### config.mk
export PLATFORM = asap7
export DESIGN_NAME = sync_fifo_prog
export DESIGN_NICKNAME = d
export VERILOG_FILES = /design/src/rtl/sync_fifo_prog.sv
export SDC_FILE = /design/constraint.sdc
export NUM_CORES = 1
export LEC_CHECK = 0
export BUFFER_PORTS_ARGS = -buffer_cell BUFx2_ASAP7_75t_R
export CORE_UTILIZATION = 45
export CORNER = BC
export CTS_CLUSTER_DIAMETER = 15
export DETAILED_ROUTE_END_ITERATION = 16
export PLACE_DENSITY = 0.71
export SLEW_MARGIN = 20
export SYNTH_ARGS = -nofsm -noshare
export SYNTH_HDL_FRONTEND = slang
export SYNTH_SLANG_ARGS = --single-unit
### constraint.sdc
# times in ps, capacitances in fF
create_clock -name clk -period 300 [get_ports clk]
set_input_delay 30 -clock clk [delete_from_list [all_inputs] [get_ports clk]]
set_output_delay 30 -clock clk [all_outputs]
set_load 1 [all_outputs]
### src/rtl/sync_fifo_prog.sv
// Single-clock FIFO with occupancy count, programmable almost-full/almost-empty
// flags, optional first-word-fall-through read, and overflow/underflow pulses.
module sync_fifo_prog #(
  parameter int DSIZE    = 8,
  parameter int ASIZE    = 4,
  parameter int FWFT     = 0,
  parameter int AF_LEVEL = 14,
  parameter int AE_LEVEL = 2
) (
  input  logic             clk,
  input  logic             rst,
  input  logic [DSIZE-1:0] wdata,
  input  logic             w_valid,
  output logic             wfull,
  output logic             walmost_full,
  output logic [DSIZE-1:0] rdata,
  input  logic             r_valid,
  output logic             rempty,
  output logic             ralmost_empty,
  output logic [ASIZE:0]   count,
  output logic             overflow,
  output logic             underflow
);

  localparam logic [ASIZE:0] DEPTH = {1'b1, {ASIZE{1'b0}}};
  localparam logic [ASIZE:0] AF_L  = AF_LEVEL[ASIZE:0];
  localparam logic [ASIZE:0] AE_L  = AE_LEVEL[ASIZE:0];

  logic [DSIZE-1:0] mem [2**ASIZE];

  logic [ASIZE:0]   wptr, rptr;
  logic [ASIZE:0]   wptr_next, rptr_next, count_next;
  logic [ASIZE-1:0] waddr, raddr;
  logic             we, re;

  assign waddr = wptr[ASIZE-1:0];
  assign raddr = rptr[ASIZE-1:0];
  assign we    = w_valid & ~wfull;
  assign re    = r_valid & ~rempty;

  // Next pointers; occupancy is the pointer difference, which moves +1/-1/0
  // exactly as the accepted write/read combination dictates.
  always_comb begin
    wptr_next  = wptr;
    rptr_next  = rptr;
    if (we) wptr_next = wptr + 1'b1;
    if (re) rptr_next = rptr + 1'b1;
    count_next = wptr_next - rptr_next;
  end

  // Pointers, count, status flags and error pulses, all registered.
  always_ff @(posedge clk or posedge rst) begin
    if (rst) begin
      wptr          <= '0;
      rptr          <= '0;
      count         <= '0;
      wfull         <= 1'b0;
      rempty        <= 1'b1;
      walmost_full  <= 1'b0;
      ralmost_empty <= 1'b1;
      overflow      <= 1'b0;
      underflow     <= 1'b0;
    end else begin
      wptr          <= wptr_next;
      rptr          <= rptr_next;
      count         <= count_next;
      wfull         <= (count_next == DEPTH);
      rempty        <= (count_next == '0);
      walmost_full  <= (count_next >= AF_L);
      ralmost_empty <= (count_next <= AE_L);
      overflow      <= w_valid & wfull;
      underflow     <= r_valid & rempty;
    end
  end

  // Storage write port; contents are deliberately not reset.
  always_ff @(posedge clk) begin
    if (we) mem[waddr] <= wdata;
  end

  generate
    if (FWFT != 0) begin : g_fwft
      // Head word is presented directly whenever the FIFO holds data.
      assign rdata = rempty ? '0 : mem[raddr];
    end else begin : g_std
      logic [DSIZE-1:0] rdata_q;
      // Registered read: load the head word on each accepted pop, else hold.
      always_ff @(posedge clk or posedge rst) begin
        if (rst)     rdata_q <= '0;
        else if (re) rdata_q <= mem[raddr];
      end
      assign rdata = rdata_q;
    end
  endgenerate

endmodule

== Word-level counts from Yosys, hierarchy flattened ==
Memory sizes are Yosys's and may differ from the RTL's. A register that Yosys moved wholly into a read port is not among the register bits.
Cells that the tools add are included.
Storage, ports and cells
  memories: 1
  word-level logic and storage cells: 27
  memory bits (writable): 128
  bits in registers: 21
  output and inout port bits: 19
Operators by class
  bitwise operators: 6
  equal/unequal tests: 1
  add/sub/neg operators: 3
  multiplexer cells: 4
  magnitude comparators: 2
  reductions and logical operators: 1
Memories
  mem: words 16, width 8, read ports 1, clocked after Yosys merged registers in 1, wr ports 1, line 29  | logic [DSIZE-1:0] mem [2**ASIZE];
Operator list (number)
  $add 5x1->5 const B: 2
  $mux 5: 2
  $eq 5x5->1 const B: 1
  $ge 5x4->1 const B: 1
  $le 5x2->1 const B: 1
  $logic_not 5->1: 1
  $sub 5x5->5: 1
  $and 1x1->1: 4
  $mux 1: 2
  $not 1->1: 2

== Logic depth before layout (Yosys ltp) ==
Gate-level depths: netlist of run 1.
  word-level depth: 5
  depth in mapped cells: 12
  mapped depth without buffers: 10

== Worst setup path before layout of run 1 ==
No wires, ideal clock.
  path type: register to register
  start: register rptr[0]
  end: register ralmost_empty
  slack: -11.4 ps
  stages on the path, launching flop included: 13
  data arrival time: 296.6 ps
  setup time: 14.9 ps
  data required time: 285.1 ps
  path through: DFFASRHQNx1 BUFx4f INVx1 BUFx2 BUFx2 NAND2x1 XNOR2x2 FAx1 FAx1 INVx1 OR3x1 AND5x1 AND4x2
On the way
  word-level cells in the longest chain between the ends: 4
RTL lines
  start, declared: line 31  | logic [ASIZE:0] wptr, rptr;
  start signal, assigned: line 65  | rptr <= rptr_next;
  $add 5x1->5: line 47  | if (re) rptr_next = rptr + 1'b1;
  $mux 5: line 47
  net rptr_next[1]: line 32  | logic [ASIZE:0] wptr_next, rptr_next, count_next;
  $sub 5x5->5: line 48  | count_next = wptr_next - rptr_next;
  $le 5x2->1: line 70  | ralmost_empty <= (count_next <= AE_L);
  end signal, assigned: line 70
  end, declared: line 19  | output logic ralmost_empty,
The timed path passes the listed nets, and every way through them passes these cells.

==> out/metrics.yaml, run 1 <==
synthesis:
  syn_area_um2: 110
  ys_ff_latch: 157
  syn_area_per_cell_um2: 0.131
  synth_warnings: 1
  ys_async_sr_fraction_pct: 18.5
  ys.flop_type: "DFFHQNx1"
  yosysSeqAreaShare_pct: 44.1
  synthCells: 839
  ys_types: 40
power_and_ir_drop:
  power_mw: 5.02
  intPower_mw: 3.28
  p_sw_share_pct: 34.6
  power.density_nw_per_um2: 41700
  ir_worst_vdd_v: 0.0153
  clkPwrFrac_pct: 17.3
  p_leak_nw: 69.7
  combinationalPowerShare_pct: 47.4
  netSwitchingPower_mw: 1.74
  sequentialPowerShare_pct: 35.3
global_routing:
  grt.overflow.total: 0
  grt_pass1_vias: 6454
  grt_first_pass_wirelength_um: 3330
  grt_max_degree: 77
  track_usage_pct: 8.54
critical_path:
  critical_path.cell_chain: "BUFx3, AND2x2, OA211x2, OR4x1, AO21x1, OA21x2"
  slowest_delay_ps: 56
  slowest_stage: "AND2x2"
  critical_path_required_ps: 357
  cpLargestDelayFamily: "simple AND/OR/NAND/NOR gates"
  worst-setup-path-type: "reg -> reg"
  crit_fanout: 61
  cp-start-kind: "flip-flop"
  cp-end-kind: "flip-flop"
  path_buf_inv: 1
  cp_data_arrival_time_ps: 359
final_layout:
  syn2layout_area_growth_pct: 9.87
  fin_util_pct: 50.3
  stdcell_count: 1005
  drive_above_1_share_pct: 29.7
  layout_commonest_cell: "DFFHQNx1"
  final_nets: 892
  final_cell_mix: "DFFHQNx1, AO21x1, NAND2x1"
  num_antenna_cells: 0
  design_area_um2: 120
drt:
  wl_per_cell_um: 2.08
  wl_m2_um: 898
  dr_total_vias: 7250
  drc: 0
  top_layer_used: "M5"
  firstDrtPassIters: 4
  dr.first_iter.drc_count: 180
  m4_length_um: 205
  ant_nets: 0
  routed_via_density: 7.21
  wl_um: 2090
  route.m3.wl_um: 962
clock_network:
  clock-sinks: 157
  clock_path_buffers: 2
  clkTransAtPathRegs_ps: 12
  clockRootBuffer: "BUFx4"
  htreeDepth: 4
  clk_latency_ps: 63
  cts_tree: "done"
  cts_buffers: 17
status:
  status: "complete, but fails checks"
  violations: "negative hold slack, negative setup slack"
place:
  io_buffers: 30
  dpl_worst_slack_ps: 12.6
  place_inst: 963
  hpwl_um: 1360
  place.gp.congestion: 0.560
  placed_area_um2: 113
die:
  io_pins: 31
  core-area_um2: 239
  fp.dieH_um: 17.6
  fp.dieArea_um2: 310
  fp.dieW_um: 17.6
  rows: 57
  start_util_pct: 45.8
timing:
  hold_viol_final: 1
  clock_skew_ps: 4.52
  rsz0062_at_grt: "false"
  slew_headroom_pct: 24.8
  setup-violations-final: 3
  finalSetupTns_ps: -4.31
  min_period_over_period_pct: 101
  setup_slack_ps: -1.89
  tightest_slew_ps: 241
  fmax_mhz: 3310
  hold_ws_ps: -0.178
  period_needed_ps: 302
  drv_slew: 0
job:
  drv_cap: 0
worst_hold_path:
  worstHoldPathType: "in -> async"
==> per-layer routing <==
metal  global-route usage, %  vias up
M7                         0        -
M6                         0        0
M5                      1.68        0
M4                      2.56       27
M3                      15.9      351
M2                      21.8     4024
M1                         -     2848
==> kinds of logic (layout without fill, tap and decap cells) <==
| group | after synthesis | count (layout) | share of synthesized area (%) |
|---|---|---|---|
| AND/OR/NAND/NOR | 267 | 267 | 21.9 |
| AO/OA/AOI/OAI | 249 | 249 | 23.7 |
| flip-flops | 157 | 157 | 44.1 |
| buffers and inverters | 151 | 175 | 8.05 |
| XOR/XNOR | 12 | 12 | 1.78 |
| adder cells (fa/ha/maj) | 2 | 2 | 0.373 |
| other | 1 | 29 | 0.0399 |
==> power by group through the flow <==
stage	clock [mW]	sequential (mW)	combinational (mW)
finish	0.870	1.77	2.38
global route	0.899	1.80	2.49
CTS	0.876	1.77	2.37
detailed placement	0	1.80	2.35
global placement	0	1.80	2.34
floorplan	0	1.74	2.18
==> sequential cells by signal, indices dropped and copies added (netlist names) <==
register       flops
ralmost_empty      1
overflow           1
count              5
mem              128
walmost_full       1
rptr               5
rdata              8
wfull              1
underflow          1
rempty             1
wptr               5
==> repair_timing <==
action,4_1_cts,5_1_grt
hold buffers,10,0
gates resized for setup,0,1
endpoints found under the setup margin,0,2
endpoints found under the hold margin,14,0
setup buffers,0,0
==> cell type report <==
type	count	area, µm²
repair buffers	60	4.72
fillers	1186	119
flip-flops and latches	157	48.3
clock buffers	22	5.19
tie cells	29	1.27
inverters	83	3.66
clock inverters	10	1.44
multi-input cells	530	52.4
well taps	114	3.32
==> path summary, 6_finish.rpt <==
path / start / to / slack (ps) / depth (start not counted)
setup / recovery: rptr[1] / rdata[2] / -2 / 6
hold / removal: rst / rdata[5] / -0.2 / 2
setup reg to reg: rptr[1] / rdata[2] / -2 / 6
hold reg to reg: mem[10][4] / mem[10][4] / 35 / 1
max in group asynchronous: rst / rdata[4] / 231 / 3
min in group clk: wdata[2] / mem[1][2] / 2 / 2
==> cell usage after synthesis, types with 10 or more instances <==
cell type    number  share of area, %
AND2x2           19               1.5
AND3x1           28               2.2
AO21x1          102               8.1
BUFx2            60               4.0
DFFASRHQNx1      29                10
DFFHQNx1        128                34
INVx1            81               3.2
NAND2x1          98               7.8
NOR2x1           61               4.9
OA211x2          57               6.1
OA21x2           65               6.1
OR2x2            10              0.80
OR3x1            27               2.2
OR4x1            10              0.93
Note: power is estimated with default switching activity, not from simulation.
==> run 2: changes to the inputs <==
--- a/config.mk
+++ b/config.mk
@@ -6,11 +6,13 @@
 export NUM_CORES = 1
 export LEC_CHECK = 0
 export BUFFER_PORTS_ARGS = -buffer_cell BUFx2_ASAP7_75t_R
-export CORE_UTILIZATION = 45
+export CELL_PAD_IN_SITES_DETAIL_PLACEMENT = 2
+export CELL_PAD_IN_SITES_GLOBAL_PLACEMENT = 2
+export CORE_UTILIZATION = 38
 export CORNER = BC
 export CTS_CLUSTER_DIAMETER = 15
 export DETAILED_ROUTE_END_ITERATION = 16
-export PLACE_DENSITY = 0.71
+export PLACE_DENSITY = 0.83
 export SLEW_MARGIN = 20
 export SYNTH_ARGS = -nofsm -noshare
 export SYNTH_HDL_FRONTEND = slang
==> run 2 against run 1 <==
- the flow now finishes without violations
- sequential power barely moved
- non-clock buffer count is 5 higher
- register-to-register slack improved by 11 ps
- via count up 2.2%
- critical path type unchanged
- largest power group unchanged
==> out/metrics.yaml, run 2 (synthesis gave the netlist of run 1 again) <==
status:
  status: "completed"  # was complete, but fails checks
clock_network:
  htreeDepth: 4  # unchanged
  clkTransAtPathRegs_ps: 13  # was 12 ps
  clockRootBuffer: "BUFx4"  # unchanged
  clock-sinks: 157  # unchanged
  postCtsSetupBuffers: 0  # unchanged
  clk_latency_ps: 63  # about the same
  clock_path_buffers: 2  # unchanged
  cts_buffers: 17  # unchanged
  cts_tree: "done"  # unchanged
final_layout:
  drive_above_1_share_pct: 30.1  # was 29.7%
  num_antenna_cells: 0  # unchanged
  fill_cells: 1707  # was 1186
  stdcell_count: 1020  # was 1005
  layout_commonest_cell: "DFFHQNx1"  # unchanged
  largest_register_ffs: 128  # unchanged
  final_cell_mix: "DFFHQNx1, AO21x1, NAND2x1"  # unchanged
  syn2layout_area_growth_pct: 10.5  # was 9.87%
  final_nets: 897  # was 892
  regMostFlops: "mem"  # unchanged
  design_area_um2: 121  # was 120 µm²
critical_path:
  worst-setup-path-type: "reg -> reg"  # unchanged
  slowest_delay_ps: 47  # was 56 ps
  cp-start-kind: "flip-flop"  # unchanged
  path_buf_inv: 2  # was 1
  reg2reg_slack_ps: 9  # was -2 ps
  crit_fanout: 9  # was 61
  cp_data_arrival_time_ps: 339  # was 359 ps
  slowest_stage: "DFFASRHQNx1"  # was AND2x2
  cpLargestDelayFamily: "simple AND/OR/NAND/NOR gates"  # unchanged
  critical_path_required_ps: 348  # was 357 ps
  critical_path.cell_chain: "AND2x2, XNOR2x2, INVx1, AND2x2, FAx1, INVx1, AO22x1, AO32x2, OAI21x1, AND4x2"  # was BUFx3, AND2x2, OA211x2, OR4x1, AO21x1, OA21x2
  cp-end-kind: "flip-flop"  # unchanged
drt:
  dr_total_vias: 7411  # was 7250
  drc: 0  # unchanged
  firstDrtPassIters: 4  # unchanged
  dr.first_iter.drc_count: 203  # was 180
  wl_um: 2450  # was 2090 µm
  wl_per_cell_um: 2.40  # was 2.08 µm
  ant_nets: 0  # unchanged
  routed_via_density: 7.27  # was 7.21
timing:
  fmax_mhz: 3440  # was 3310 MHz
  clock_skew_ps: 3.79  # was 4.52 ps
  drv_slew: 0  # unchanged
  finalSetupTns_ps: 0  # was -4.31 ps
  tightest_slew_ps: 127  # was 241 ps
  min_period_over_period_pct: 97.0  # was 101%
  period_needed_ps: 291  # was 302 ps
  hold_viol_final: 0  # was 1
  rsz0062_at_grt: "false"  # unchanged
  slew_headroom_pct: 60.4  # was 24.8%
  hold_ws_ps: 1.95  # was -0.178 ps
  setup-violations-final: 0  # was 3
place:
  place.gp.congestion: 0.553  # was 0.560
  placed_area_um2: 114  # was 113 µm²
  place_inst: 979  # was 963
  io_buffers: 30  # unchanged
  hpwl_um: 1640  # was 1360 µm
global_routing:
  grt_max_degree: 77  # unchanged
  grt_first_pass_wirelength_um: 3800  # was 3330 µm
  track_usage_pct: 8.41  # was 8.54%
  grt_pass1_vias: 7129  # was 6454
  grt.overflow.total: 0  # unchanged
job:
  drv_cap: 0  # unchanged
die:
  fp.dieArea_um2: 360  # was 310 µm²
  fp.dieW_um: 19.0  # was 17.6 µm
  fp.dieH_um: 19.0  # was 17.6 µm
  rows: 62  # was 57
  io_pins: 31  # unchanged
  core-area_um2: 283  # was 239 µm²
  start_util_pct: 38.7  # was 45.8%
power_and_ir_drop:
  ir_worst_vdd_v: 0.00821  # was 0.0153 V
  power.density_nw_per_um2: 42000  # was 41700 nW/µm²
  p_leak_nw: 70.3  # was 69.7 nW
worst_hold_path:
  worstHoldPathType: "in -> reg"  # was in -> async
[run 2: through the flow]
step           worst slack, ps  power, mW  utilization [%]
6_report                  9.10       5.09             42.7
5_1_grt                  0.532       5.25             42.7
4_1_cts                   6.78       5.10             42.7
3_5_place_dp              10.5       4.21             40.2
3_3_place_gp              14.5       4.17             40.2
2_1_floorplan             2.85       3.92                -
[run 2: worst paths after layout]
check | start | end | cells after the start
min in group asynchronous | rst | count[1] | 4
worst min-delay path | wdata[3] | mem[1][3] | 2
worst max register to register | wfull | rempty | 10
worst max-delay path | wfull | rempty | 10
max in group asynchronous | rst | wfull | 5
worst min register to register | mem[10][5] | mem[10][5] | 1
[run 2: power by group]
part	total, mW	leakage [nW]	internal [mW]	switching, mW
registers	1.77	22.5	1.50	0.270
logic	2.42	41.8	1.26	1.16
clock network	0.889	6.01	0.552	0.337
total	5.09	70.3	3.32	1.77
[run 2: what timing repair did]
item / in CTS / in global routing
hold buffers: 9 / 0
endpoints found under the setup margin: 0 / 1
gates resized for setup: 0 / 0
endpoints found under the hold margin: 21 / 0
[run 2: worst reg2reg max path: stages, from the launching register on]
cell         delay [ps]
DFFASRHQNx1          47
AND2x2               29
XNOR2x2              32
INVx1                 8
AND2x2               17
FAx1                 28
INVx1                19
AO22x1               21
AO32x2               33
OAI21x1              17
AND4x2               27
[run 2: layout make-up]
class	count	area (µm²)	share of cell area (%)
clock buffers	25	5.66	4.68
inverters	83	3.66	3.03
repair buffers	65	5.23	4.33
multi-input cells	530	52.3	43.3
clock inverters	7	0.875	0.723
flip-flops and latches	157	48.3	39.9
well taps	124	3.62	2.99
tie cells	29	1.27	1.05
[run 2: per-layer routing]
layer  vias to the layer above  track usage [%]  wire, µm
M3                         290             17.0      1190
M2                        4238             20.7      1080
M7                           -                0         0
M6                           0                0         0
M5                           0             1.79        34
M1                        2855                -         -
M4                          28             1.40       139
==> run 3: changes to the inputs <==
--- a/config.mk
+++ b/config.mk
@@ -8,11 +8,11 @@
 export BUFFER_PORTS_ARGS = -buffer_cell BUFx2_ASAP7_75t_R
 export CELL_PAD_IN_SITES_DETAIL_PLACEMENT = 2
 export CELL_PAD_IN_SITES_GLOBAL_PLACEMENT = 2
-export CORE_UTILIZATION = 38
+export CORE_UTILIZATION = 42
 export CORNER = BC
 export CTS_CLUSTER_DIAMETER = 15
 export DETAILED_ROUTE_END_ITERATION = 16
-export PLACE_DENSITY = 0.83
+export PLACE_DENSITY = 0.87
 export SLEW_MARGIN = 20
 export SYNTH_ARGS = -nofsm -noshare
 export SYNTH_HDL_FRONTEND = slang
==> constraint.sdc (replaced) <==
# times in ps, capacitances in fF
create_clock -name clk -period 310 [get_ports clk]
set_input_delay 31 -clock clk [delete_from_list [all_inputs] [get_ports clk]]
set_output_delay 31 -clock clk [all_outputs]
set_load 1 [all_outputs]
==> run 3 against run 2 <==
- sequential power shrank 2%
- clock power is essentially flat
- hold slack is essentially flat
- clock-buffer cell count grew 2
- critical path type unchanged
- critical endpoint unchanged
- largest power group unchanged
==> out/metrics.yaml, run 3 (synthesis gave the netlist of run 1 again) <==
drt:
  wl_per_cell_um: 2.45  # was 2.40 µm
  wl_um: 2470  # was 2450 µm
  firstDrtPassIters: 4  # unchanged
  routed_via_density: 7.36  # was 7.27
  drc: 0  # unchanged
  dr.first_iter.drc_count: 134  # was 203
  dr_total_vias: 7398  # was 7411
  ant_nets: 0  # unchanged
die:
  fp.dieW_um: 18.1  # was 19.0 µm
  core-area_um2: 256  # was 283 µm²
  start_util_pct: 42.7  # was 38.7%
  rows: 59  # was 62
  fp.dieArea_um2: 329  # was 360 µm²
  io_pins: 31  # unchanged
  fp.dieH_um: 18.1  # was 19.0 µm
global_routing:
  grtUsagem3_pct: 19.6  # was 17.0%
  grt_first_pass_wirelength_um: 3820  # was 3800 µm
  grt_use_m4_pct: 1.91  # was 1.40%
  grt_util_m2_pct: 21.7  # was 20.7%
  grt_busiest_layer: "M2"  # unchanged
  track_usage_pct: 9.30  # was 8.41%
  grt.overflow.total: 0  # unchanged
  grt_pass1_vias: 7212  # was 7129
  grt_max_degree: 51  # was 77
power_and_ir_drop:
  power.density_nw_per_um2: 41200  # was 42000 nW/µm²
  ir_worst_vdd_v: 0.0124  # was 0.00821 V
  power_mw: 4.95  # was 5.09 mW
  p_leak_nw: 69.8  # was 70.3 nW
final_layout:
  seq_area_um2: 48.3  # unchanged
  fin_util_pct: 46.8  # was 42.7%
  regMostFlops: "mem"  # unchanged
  design_area_um2: 120  # was 121 µm²
  multi_input_area_um2: 52.3  # unchanged
  syn2layout_area_growth_pct: 9.61  # was 10.5%
  final_nets: 889  # was 897
  layout_commonest_cell: "DFFHQNx1"  # unchanged
  final_cell_mix: "DFFHQNx1, AO21x1, NAND2x1"  # unchanged
  num_antenna_cells: 0  # unchanged
  largest_register_ffs: 128  # unchanged
  fill_cells: 1616  # was 1707
  drive_above_1_share_pct: 29.4  # was 30.1%
critical_path:
  critical_path_required_ps: 357  # was 348 ps
  cp-end-kind: "flip-flop"  # unchanged
  cp-start-kind: "flip-flop"  # unchanged
  cp_data_arrival_time_ps: 345  # was 339 ps
  crit_fanout: 9  # unchanged
  worst-setup-path-type: "reg -> reg"  # unchanged
clock_network:
  clockRootBuffer: "BUFx4"  # unchanged
  clock-sinks: 157  # unchanged
  clkTransAtPathRegs_ps: 14  # was 13 ps
  cts-resized-gates: 0  # unchanged
  clk_latency_ps: 63  # about the same
  cts_tree: "done"  # unchanged
  htreeDepth: 4  # unchanged
  clock_path_buffers: 2  # unchanged
  cts_buffers: 17  # unchanged
timing:
  tightest_slew_ps: 123  # was 127 ps
  slew_headroom_pct: 61.7  # was 60.4%
  finalSetupTns_ps: 0  # unchanged
  min_period_over_period_pct: 96.1  # was 97.0%
  setup-violations-final: 0  # unchanged
  period_needed_ps: 298  # was 291 ps
  fmax_mhz: 3360  # was 3440 MHz
  rsz0062_at_grt: "false"  # unchanged
  clock_skew_ps: 4.30  # was 3.79 ps
  drv_slew: 0  # unchanged
  hold_viol_final: 0  # unchanged
  hold_ws_ps: 1.99  # was 1.95 ps
place:
  hpwl_um: 1620  # was 1640 µm
  place.gp.congestion: 0.556  # was 0.553
  io_buffers: 30  # unchanged
  placed_area_um2: 113  # was 114 µm²
status:
  status: "completed"  # unchanged
job:
  drv_cap: 0  # unchanged
worst_hold_path:
  worstHoldPathType: "in -> reg"  # unchanged
## run 3: cell types whose count changed in the layout (fill, tap and decap cells not counted), sizes merged
cell     previous run  this run
CKINVDC             1         0
BUF                90        84
INV                89        87
## run 3: power breakdown
| part | switching [mW] | total [mW] | leakage [nW] | internal, mW |
|---|---|---|---|---|
| registers | 0.274 | 1.73 | 22.5 | 1.46 |
| clock network | 0.310 | 0.892 | 6.32 | 0.582 |
| logic | 1.12 | 2.33 | 41.0 | 1.21 |
## run 3: metrics by stage
step	worst slack (ps)	cells
3_5_place_dp	18.7	968
5_1_grt	3.48	1005
6_report	12.2	1005
2_1_floorplan	0.353	867
3_3_place_gp	25.5	968
4_1_cts	13.7	1004
## run 3: routing by layer
layer | up-vias | wire length [µm] | share of wire [%]
M6 | 0 | 0 | 0
M7 | - | 0 | 0
M4 | 24 | 157 | 6.4
M5 | 0 | 28 | 1.1
M2 | 4273 | 1030 | 42
M3 | 261 | 1250 | 51
M1 | 2840 | - | -
## run 3: final cells by class
cell class / count / share of cell area (%)
clock buffer: 27 / 5.20
clock inverter: 4 / 0.267
inverter: 83 / 3.05
multi-input combinational: 530 / 43.6
sequential: 157 / 40.3
tap: 118 / 2.87
tie: 29 / 1.06
timing repair buffer: 57 / 3.72
## run 3: worst paths after layout
check,slack (ps),depth (start not counted),endpoint,startpoint
max,12,10,rempty,wfull
min,2,2,mem[3][0],wdata[0]
max reg2reg,12,10,rempty,wfull
min reg2reg,36,1,mem[10][4],mem[10][4]
max in group asynchronous,230,4,rempty,rst
min in group asynchronous,3,3,rdata[0],rst
## run 3: timing repair
action | in CTS | in global routing
setup buffers | 0 | 0
hold buffers | 5 | 1
endpoints found under the hold margin | 18 | 1
## run 3: worst max-delay path, stage by stage, from the launching register on
cell,delay (ps)
DFFASRHQNx1,48
AND2x2,29
XNOR2x2,31
INVx1,8
AND2x2,17
FAx1,29
INVx1,19
AO32x1,23
AO32x2,33
OAI21x1,16
AND4x2,27
